<file path="src/rtl/msd_dimm_pkg.sv">
// Shared types for the DDR5 channel command scheduler.
//   msd_cmd_t   : command encoding driven on cmd_type
//   msd_op_t    : request opcode encoding on req_op
//   msd_state_t : scheduler FSM states
//   address field positions and the queued request record
package msd_dimm_pkg;

    typedef enum logic [2:0] {
        CMD_ACT0 = 3'd0,
        CMD_ACT1 = 3'd1,
        CMD_RD0  = 3'd2,
        CMD_RD1  = 3'd3,
        CMD_WR0  = 3'd4,
        CMD_WR1  = 3'd5,
        CMD_PRE  = 3'd6
    } msd_cmd_t;

    typedef enum logic [1:0] {
        OP_RD     = 2'd0,
        OP_WR     = 2'd1,
        OP_IFETCH = 2'd2,
        OP_INV    = 2'd3
    } msd_op_t;

    typedef enum logic [3:0] {
        ST_IDLE,
        ST_WAIT_ACT,
        ST_ACT0,
        ST_ACT1,
        ST_WAIT_CAS,
        ST_CAS0,
        ST_CAS1,
        ST_WAIT_PRE,
        ST_PRE
    } msd_state_t;

    // Physical address field positions
    localparam int ROW_LSB  = 18;
    localparam int ROW_MSB  = 33;
    localparam int COLH_LSB = 12;
    localparam int COLH_MSB = 17;
    localparam int COLL_LSB = 2;
    localparam int COLL_MSB = 5;
    localparam int BA_LSB   = 10;
    localparam int BA_MSB   = 11;
    localparam int BG_LSB   = 7;
    localparam int BG_MSB   = 9;

    typedef struct packed {
        msd_op_t     op;
        logic [15:0] row;
        logic [9:0]  col;
        logic [2:0]  bg;
        logic [1:0]  ba;
    } msd_req_t;

endpackage

</file>
<file path="src/rtl/msd_bank_timer.sv">
// One bank's activate/precharge spacing timers.
//   clk, rst  : clock, synchronous active-high reset
//   load_rc   : ACT0 issued to this bank this cycle (starts tRC window)
//   load_rp   : PRE issued to this bank this cycle (starts tRP window)
//   eligible  : bank may receive ACT0 this cycle
module msd_bank_timer #(
    parameter int T_RC = 115,
    parameter int T_RP = 39
) (
    input  logic clk,
    input  logic rst,
    input  logic load_rc,
    input  logic load_rp,
    output logic eligible
);

    // Width covers the larger window so a long tRP can never truncate.
    localparam int W = $clog2(((T_RC > T_RP) ? T_RC : T_RP) + 1);
    // Loaded with T-1 at the issuing edge so the counter reads zero
    // exactly T cycles after the command.
    localparam logic [W-1:0] RC_LD = W'(T_RC - 1);
    localparam logic [W-1:0] RP_LD = W'(T_RP - 1);

    logic [W-1:0] rc;
    logic [W-1:0] rp;

    always_ff @(posedge clk) begin
        if (rst) begin
            rc <= '0;
            rp <= '0;
        end else begin
            if (load_rc)        rc <= RC_LD;
            else if (rc != '0)  rc <= rc - 1'b1;
            if (load_rp)        rp <= RP_LD;
            else if (rp != '0)  rp <= rp - 1'b1;
        end
    end

    assign eligible = (rc == '0) && (rp == '0);

endmodule

</file>
<file path="src/rtl/msd_cmd_scheduler.sv">
// In-order, closed-page DDR5 command scheduler for one DIMM channel.
//   clk, rst         : command clock, synchronous active-high reset
//   req_valid/ready  : request handshake; req_op/req_addr request payload
//   cmd_valid, cmd_* : command bus (type, bank group, bank, row, column)
//   retire           : pulse on the PRE cycle that completes the head request
//   q_count          : request queue occupancy
import msd_dimm_pkg::*;

module msd_cmd_scheduler #(
    parameter int QDEPTH  = 16,
    parameter int T_RP    = 39,
    parameter int T_RCD   = 39,
    parameter int T_CL    = 40,
    parameter int T_BURST = 8,
    parameter int T_RTP   = 18,
    parameter int T_CWL   = 38,
    parameter int T_WR    = 30,
    parameter int T_RC    = 115
) (
    input  logic                      clk,
    input  logic                      rst,
    input  logic                      req_valid,
    output logic                      req_ready,
    input  logic [1:0]                req_op,
    input  logic [35:0]               req_addr,
    output logic                      cmd_valid,
    output logic [2:0]                cmd_type,
    output logic [2:0]                cmd_bg,
    output logic [1:0]                cmd_ba,
    output logic [15:0]               cmd_row,
    output logic [9:0]                cmd_col,
    output logic                      retire,
    output logic [$clog2(QDEPTH):0]   q_count
);

    localparam int PW    = $clog2(QDEPTH);
    localparam int D_RD  = ((T_CL + T_BURST) > T_RTP) ? (T_CL + T_BURST) : T_RTP;
    localparam int D_WR  = T_CWL + T_BURST + T_WR;
    localparam int D_MAX = (D_WR > D_RD) ? ((D_WR > T_RCD) ? D_WR : T_RCD)
                                         : ((D_RD > T_RCD) ? D_RD : T_RCD);
    localparam int WCW   = $clog2(D_MAX + 1);
    localparam logic [WCW-1:0] LD_RCD = WCW'(T_RCD - 1);
    localparam logic [WCW-1:0] LD_RD  = WCW'(D_RD - 1);
    localparam logic [WCW-1:0] LD_WR  = WCW'(D_WR - 1);
    localparam logic [PW:0]    QFULL  = (PW+1)'(QDEPTH);

    // ---------------- request queue ----------------
    msd_req_t      mem [QDEPTH];
    msd_req_t      new_req;
    msd_req_t      head;
    logic [PW-1:0] wr_ptr;
    logic [PW-1:0] rd_ptr;
    logic [PW:0]   count;
    logic          push;
    logic          pop;

    // Channel bit, top address bits and byte offset are not used for routing.
    logic unused_addr;
    assign unused_addr = ^{req_addr[35:34], req_addr[6], req_addr[1:0]};

    always_comb begin
        new_req.op  = msd_op_t'(req_op);
        new_req.row = req_addr[ROW_MSB:ROW_LSB];
        new_req.col = {req_addr[COLH_MSB:COLH_LSB], req_addr[COLL_MSB:COLL_LSB]};
        new_req.bg  = req_addr[BG_MSB:BG_LSB];
        new_req.ba  = req_addr[BA_MSB:BA_LSB];
    end

    // Readiness ignores a same-cycle retire so it stays a pure register decode.
    assign req_ready = (count < QFULL);
    assign push      = req_valid && req_ready && (req_op != 2'd3);
    assign head      = mem[rd_ptr];
    assign q_count   = count;

    always_ff @(posedge clk) begin
        if (push) mem[wr_ptr] <= new_req;
    end

    always_ff @(posedge clk) begin
        if (rst) begin
            wr_ptr <= '0;
            rd_ptr <= '0;
            count  <= '0;
        end else begin
            if (push) wr_ptr <= wr_ptr + 1'b1;
            if (pop)  rd_ptr <= rd_ptr + 1'b1;
            case ({push, pop})
                2'b10:   count <= count + 1'b1;
                2'b01:   count <= count - 1'b1;
                default: count <= count;
            endcase
        end
    end

    // ---------------- per-bank timers ----------------
    logic [4:0]  head_bank;
    logic [31:0] elig;
    logic [31:0] ld_rc;
    logic [31:0] ld_rp;
    logic        act_issue;
    logic        pre_issue;

    assign head_bank = {head.bg, head.ba};
    assign ld_rc     = act_issue ? (32'd1 << head_bank) : 32'd0;
    assign ld_rp     = pre_issue ? (32'd1 << head_bank) : 32'd0;

    for (genvar i = 0; i < 32; i++) begin : g_bank
        msd_bank_timer #(.T_RC(T_RC), .T_RP(T_RP)) u_timer (
            .clk      (clk),
            .rst      (rst),
            .load_rc  (ld_rc[i]),
            .load_rp  (ld_rp[i]),
            .eligible (elig[i])
        );
    end

    // ---------------- FSM ----------------
    msd_state_t     state;
    msd_state_t     eff;
    msd_state_t     nxt;
    msd_cmd_t       ctype;
    logic [WCW-1:0] wcnt;
    logic [WCW-1:0] wval;
    logic           wload;

    always_ff @(posedge clk) begin
        if (rst) begin
            state <= ST_IDLE;
            wcnt  <= '0;
        end else begin
            state <= nxt;
            if (wload)            wcnt <= wval;
            else if (wcnt != '0)  wcnt <= wcnt - 1'b1;
        end
    end

    always_comb begin
        // Waiting states fall through to their action state in the cycle the
        // condition is met, so commands issue with no bubble cycle.
        eff = state;
        if (eff == ST_IDLE && count != '0)            eff = ST_WAIT_ACT;
        if (eff == ST_WAIT_ACT && elig[head_bank])    eff = ST_ACT0;
        if (eff == ST_WAIT_CAS && wcnt == '0)         eff = ST_CAS0;
        if (eff == ST_WAIT_PRE && wcnt == '0)         eff = ST_PRE;

        nxt       = eff;
        cmd_valid = 1'b0;
        ctype     = CMD_ACT0;
        cmd_bg    = '0;
        cmd_ba    = '0;
        cmd_row   = '0;
        cmd_col   = '0;
        retire    = 1'b0;
        wload     = 1'b0;
        wval      = '0;
        pop       = 1'b0;
        act_issue = 1'b0;
        pre_issue = 1'b0;

        case (eff)
            ST_ACT0: begin
                cmd_valid = 1'b1;
                ctype     = CMD_ACT0;
                cmd_bg    = head.bg;
                cmd_ba    = head.ba;
                cmd_row   = head.row;
                act_issue = 1'b1;
                wload     = 1'b1;
                wval      = LD_RCD;
                nxt       = ST_ACT1;
            end
            ST_ACT1: begin
                cmd_valid = 1'b1;
                ctype     = CMD_ACT1;
                cmd_bg    = head.bg;
                cmd_ba    = head.ba;
                cmd_row   = head.row;
                nxt       = ST_WAIT_CAS;
            end
            ST_CAS0: begin
                cmd_valid = 1'b1;
                ctype     = (head.op == OP_WR) ? CMD_WR0 : CMD_RD0;
                cmd_bg    = head.bg;
                cmd_ba    = head.ba;
                cmd_col   = head.col;
                wload     = 1'b1;
                wval      = (head.op == OP_WR) ? LD_WR : LD_RD;
                nxt       = ST_CAS1;
            end
            ST_CAS1: begin
                cmd_valid = 1'b1;
                ctype     = (head.op == OP_WR) ? CMD_WR1 : CMD_RD1;
                cmd_bg    = head.bg;
                cmd_ba    = head.ba;
                cmd_col   = head.col;
                nxt       = ST_WAIT_PRE;
            end
            ST_PRE: begin
                cmd_valid = 1'b1;
                ctype     = CMD_PRE;
                cmd_bg    = head.bg;
                cmd_ba    = head.ba;
                retire    = 1'b1;
                pop       = 1'b1;
                pre_issue = 1'b1;
                // A same-cycle push into an emptying queue is picked up by IDLE
                // on the next cycle with identical timing.
                nxt       = (count > 1) ? ST_WAIT_ACT : ST_IDLE;
            end
            default: ;
        endcase
    end

    assign cmd_type = ctype;

endmodule

</file>
<file path="config.mk">
export PLATFORM = asap7
export DESIGN_NAME = msd_cmd_scheduler
export DESIGN_NICKNAME = d
export VERILOG_FILES = /design/src/rtl/msd_dimm_pkg.sv /design/src/rtl/msd_bank_timer.sv /design/src/rtl/msd_cmd_scheduler.sv
export SDC_FILE = /design/constraint.sdc
export NUM_CORES = 2
export LEC_CHECK = 0
export ABC_AREA = 1
export BUFFER_PORTS_ARGS = -buffer_cell BUFx3_ASAP7_75t_R
export CAP_MARGIN = 5
export CORE_ASPECT_RATIO = 1.25
export CORE_MARGIN = 1
export CORE_UTILIZATION = 50
export CORNER = BC
export CTS_BUF_LIST = BUFx4_ASAP7_75t_R
export CTS_CLUSTER_DIAMETER = 10
export DETAILED_ROUTE_END_ITERATION = 7
export PLACE_DENSITY_LB_ADDON = 0.15
export SLEW_MARGIN = 30
export SYNTH_ARGS = -nofsm -noshare
export SYNTH_HDL_FRONTEND = slang
export SYNTH_SLANG_ARGS = --single-unit
export TNS_END_PERCENT = 100
</file>
<file path="constraint.sdc">
# times in ps, capacitances in fF
create_clock -name clk -period 815 [get_ports clk]
set_input_delay 163 -clock clk [delete_from_list [all_inputs] [get_ports clk]]
set_output_delay 163 -clock clk [all_outputs]
set_load 2 [all_outputs]
</file>
After elaboration in Yosys (flattened, before gate mapping):

Memory sizes are Yosys's and may differ from the RTL's. A register that Yosys moved wholly into a read port is not among the register bits.
Cells that the tools add are included.

* register bits after elaboration: 472
* latch bits: 0
* RAM bits: 528
* bits in read-only memories: 0
* input port bits: 41
* output and inout port bits: 42
* memories kept: 1

* add/subtract/negate cells: 69
* multiply operators: 0
* divide/modulo/power cells: 0
* order comparisons: 3
* equality and inequality tests: 12
* shifts and indexed selects: 1
* multiplexer cells: 158
* bitwise logic cells: 0
* reductions and logical operators: 304

Memory list
* mem: depth 16, width 33, rd ports 1, clocked after memory_dff 1, wr ports 1, line msd_cmd_scheduler.sv:48 `msd_req_t mem [QDEPTH];`

Operators by type and width (count)
* 7-bit 2-to-1 mux: 67
* 7-bit logical NOT: 65
* 7-bit nonzero test: 65
* 7-bit by 1-bit subtractor with 7-bit output (second input constant): 65
* 6-bit 2-to-1 mux: 64
* 2-bit OR reduction: 67
* 2-bit nonzero test: 66
* 32-bit 2-to-1 mux: 2
* 1-bit logical AND: 38
* 1-bit by 5-bit << shifter with 32-bit output (first input constant): 1
* 4-bit 2-to-1 mux: 6
* 4-bit one-hot mux with 5 select lines: 1
* 4-bit by 3-bit == test with 1-bit output (second input constant): 4
* 16-bit 2-to-1 mux: 1
* 7-bit one-hot mux with 2 select lines: 1
* 3-bit one-hot mux with 4 select lines: 1
* 10-bit 2-to-1 mux: 1
* 5-bit one-hot mux with 2 select lines: 1
* 3-bit 2-to-1 mux: 3
* 4-bit by 1-bit adder with 4-bit output (second input constant): 2
* 4-bit by 2-bit == test with 1-bit output (second input constant): 2
* 1-bit 2-to-1 mux: 8
* 5-bit by 6-bit less-than comparator with 1-bit output (second input constant): 1
* 5-bit by 1-bit adder with 5-bit output (second input constant): 1
* other kinds (13): 14

Logic depth before layout (Yosys ltp):

* depth after elaboration: 16
* mapped depth: 23

Modules after synthesis:

Synthesis repeated with hierarchy kept, for this count alone.

* cell total of the unflattened synthesis: 5751
* area total of the unflattened synthesis: 750.549 um^2

By module, submodules not included
* msd_cmd_scheduler: instances 1, cells an instance 3127, area each 397.363 um^2
* msd_bank_timer: instances 32, cells an instance 82, area each 11.037 um^2

Worst setup path before layout:

Ideal clock, no wire load.

* path kind: flip-flop to output port
* start point: reg with a tool-made name
* end point: out cmd_ba[0]
* arrival time: 363.7 ps
* required time: 652.0 ps
* slack: 288.3 ps
* stages on the path, launching flop included: 22
* buffers on the path: 4
* cells stage by stage: DFFHQNx1 -> BUFx6f -> INVx8 -> BUFx3 -> AO21x1 -> AO21x1 -> NAND2x1 -> OAI21x1 -> OAI22x1 -> BUFx3 -> OAI21x1 -> AOI21x1 -> NOR2x1 -> NAND2x1 -> AOI21x1 -> INVx3 -> NAND2x2 -> INVx5 -> BUFx12f -> NOR2x2 -> NAND2x2 -> AND2x2

RTL lines
* end, declared: line msd_cmd_scheduler.sv:29 `output logic [1:0] cmd_ba,`

==> run_results.csv <==
group,metric,value,unit
clock_network,postCtsHoldBufs,0,
timing,hold_viol,0,
pwr,powerDensity,10600,nW/um2
synth,synthAdderAreaFrac,0,
floorplanning,die_h,43.6,um
placement,dp_hpwl,8260,um
critical_path,cp_max_fo,51,
timing,setup_tns,0,ps
timing,min_period,782,ps
drt,drc,0,
timing,slew_headroom,0.364,
timing,drv_slew,0,
drt,drt-m2-wl,5520,um
critical_path,r2r_setup_slack,196,ps
drt,num_vias,44500,
synth,synth.avg_cell_area,0.133,um2
timing,max_freq,1280,MHz
pwr,pwr-share-clk,0.183,
pwr,sw_frac_of_total,0.339,
floorplanning,core,1370,um2
hold_path,holdPathStages,1,
clock_network,path_clk_slew,13,ps
pwr,p_switching,2.58,mW
synth,yosys-top-cells-area,"DFFHQNx1, OA21x2, NAND2x1",
clock_network,root_buffer,"BUFx4",
global_route,grt_max_degree,83,
pwr,p_leak,486,nW
global_route,grt_pass1_vias,40800,
global_route,grt_pass1_wl,21200,um
timing,skew,8.25,ps
drt,routed-wl-m4,1050,um
global_route,gr-usage-all-layers,0.107,
timing,fin_hold_ws,34.1,ps
synth,synth_compound_gate_area_share,0.270,
drt,drtAntennaViolNets,0,
layout,finalNetCount,5235,
timing,setup_violations,0,
synth,yosysTopAreaCellShare,0.424,
drt,dr.first_iter.drc_count,721,
clock_network,htreeDepth,4,
critical_path,critPathArrivalTime,619,ps
synth,synth_xor_area_frac,0.0244,
clock_network,cts_sinks,1004,
synth,synth_comb_area_leader,"compound AO/OA/AOI/OAI gates",
floorplanning,num_rows,153,
critical_path,worstRegToRegCells,17,
synth,yosysUniqueCellTypes,39,
clock_network,cts_tree,"done",
clock_network,cts_buffers,169,
placement,port_buffers,77,
synth,ys.flop_type,"DFFHQNx1",
drt,wl_m3,6890,um
layout,area_delta_synth_final,3.86,%
synth,synth_seq_area_share,0.424,
timing,worstMarginPinSlew,203,ps
synth,synth-simple-area-share,0.234,
timing,timing.final.crit_share,0.960,
synth,ys_ff_latch,1004,
synth,async_reset_ff_frac,0,
pwr,share_comb_of_total_power,0.429,
drt,post_drt_wl_per_cell,2.42,um
global_route,gr-total-overflow,0,
critical_path,endpoint_kind,"output port",
layout,diodes,0,
drt,routed_via_density,7.83,
drt,dr.pass1.iters,5,
pwr,p_seq_frac,0.388,
timing,rsz0062_at_grt,"no",
run_status,status,"finished, final reports clean",
critical_path,critPathRequiredTime,652,ps
critical_path,start_kind,"register",
critical_path,critPathKind,"reg -> out",
layout,fillers,7140,
clock_network,cts_buffer_depth,3,
drt,routed_wl,13700,um
layout,drive_above_1_share,0.302,
floorplanning,pin_count,83,
floorplanning,initial_utilization,0.504,
clock_network,worstSkewPairLatency,97,ps
synth,synth_top_area_cell,"DFFHQNx1",
synth,synthesis.area,691,um2
pwr,irDropWorstVdd,2.68,mV
drt,top_layer,"M5",
synth,synth_warnings,1,
placement,routabilityCongestion,0.545,
floorplanning,die_x,35.2,um
flow_run,drv_cap,0,
synth,syn-num-nets,5244,
pwr,internal_power,5.02,mW
synth,postSynthCellCount,5203,
hold_path,min_path_type,"reg -> reg",
floorplanning,die-area,1540,um2
## cells in the mapped netlist (all sizes together), types with 3 or more instances
library cell,count
NAND2,804
NOR2,209
NAND3,24
OAI21,115
OA211,8
OAI22,9
AOI22,3
AND4,50
AOI211,10
DFFHQN,1004
XOR2,37
AND3,374
AO21,706
INV,184
NOR3,17
OR2,3
AND2,255
OA21,694
BUF,317
XNOR2,68
AOI21,303
OR4,4
## metal layers
layer | track usage | vias up
M7 | 0 | -
M6 | 0 | 0
M5 | 0.0196 | 0
M4 | 0.0265 | 253
M3 | 0.225 | 1724
M2 | 0.248 | 24900
M1 | - | 17600
## power by group through the flow
stage | sequential, mW | clock, mW | combinational, mW
after floorplan | 2.98 | 0 | 3.00
after global placement | 3.01 | 0 | 3.23
after detailed placement | 3.01 | 0 | 3.24
after CTS | 2.95 | 1.41 | 3.26
after global routing | 2.98 | 1.48 | 3.40
final | 2.95 | 1.39 | 3.26
## metrics by stage
| step | worst slack, ps | power [mW] | cells | utilization | cell area, um2 |
|---|---|---|---|---|---|
| floorplan | 288 | 5.98 | 5203 | - | 691 |
| global placement | 96.8 | 6.23 | 5390 | 0.502 | 689 |
| detailed placement | 96.8 | 6.26 | 5392 | 0.503 | 690 |
| CTS | 1.29 | 7.62 | 5665 | 0.522 | 716 |
| global route | 1.16 | 7.85 | 5675 | 0.523 | 718 |
| finish | 32.8 | 7.60 | 5675 | 0.523 | 718 |
## critical path: stages, from the launching register on
cell and delay (ps):
DFFHQNx2 68, BUFx4f 40, AOI21x1 34, NAND2x2 13, NAND2x2 17, BUFx3 41, NAND3x1 13, AOI21x1 11
OAI21x1 10, AOI21x1 17, NOR2x2 16, NAND2x1 14, AOI21x1 24, NOR2x2 34, NAND2x2 23, INVx5 28
NOR2x2 23, NAND2x2 17, AND2x2 17, BUFx3 14
## area by class of cell
cell class / count / area, um2 / area share
multi-input cells: 3698 / 365 / 0.509
flip-flops and latches: 1004 / 293 / 0.408
clock buffers: 245 / 25.0 / 0.0348
repair buffers: 137 / 13.2 / 0.0184
well taps: 383 / 11.2 / 0.0156
inverters: 184 / 8.38 / 0.0117
clock inverters: 24 / 1.60 / 0.00223
## repair_timing
| action | 4_1_cts | 5_1_grt |
|---|---|---|
| pin swaps | 1 | 2 |
| resized for setup | 0 | 7 |
| setup buffers | 4 | 10 |
| endpoints found under the setup margin | 6 | 8 |
| gates cloned | 0 | 0 |
| endpoints found under the hold margin | 0 | 0 |
## flip-flops by register name, summed over array words and instances, names as in the netlist, named ones only
register,count
state,4
wr_ptr,4
q_count,5
g_bank.u_timer.rc,224
mem,528
g_bank.u_timer.rp,224
wcnt,7
rd_ptr,4
## kinds of logic after synthesis
kind of cell,Yosys count
AOI/OAI and AO/OA,1852
DFF,1004
buffers and inverters,501
xor gates and xnor gates,105
and+or+nand+nor,1741
## placed cells by master, fill, tap and decap left out, drive strengths merged, types with 4 or more instances in the layout
| cell type | Yosys | routed |
|---|---|---|
| INV | 184 | 208 |
| AOI21 | 303 | 303 |
| NOR3 | 17 | 17 |
| DFFHQN | 1004 | 1004 |
| OR4 | 4 | 4 |
| NOR2 | 209 | 209 |
| XNOR2 | 68 | 68 |
| AOI211 | 10 | 10 |
| OA21 | 694 | 694 |
| OA211 | 8 | 8 |
| BUF | 317 | 382 |
| XOR2 | 37 | 37 |
| AND2 | 255 | 255 |
| AND4 | 50 | 50 |
| NAND2 | 804 | 804 |
| OAI22 | 9 | 9 |
| NAND3 | 24 | 24 |
| AND3 | 374 | 374 |
| AO21 | 706 | 706 |
| OAI21 | 115 | 115 |
## worst paths after layout
kind,startpoint,endpoint
worst min register to register,g_bank[12].u_timer.rp[6],g_bank[12].u_timer.rp[6]
worst max register to register,register,g_bank[10].u_timer.rc[2]
worst min-delay path,g_bank[12].u_timer.rp[6],g_bank[12].u_timer.rp[6]
worst max-delay path,register,cmd_bg[1]
No activity file was read; power rests on OpenSTA's default activity.
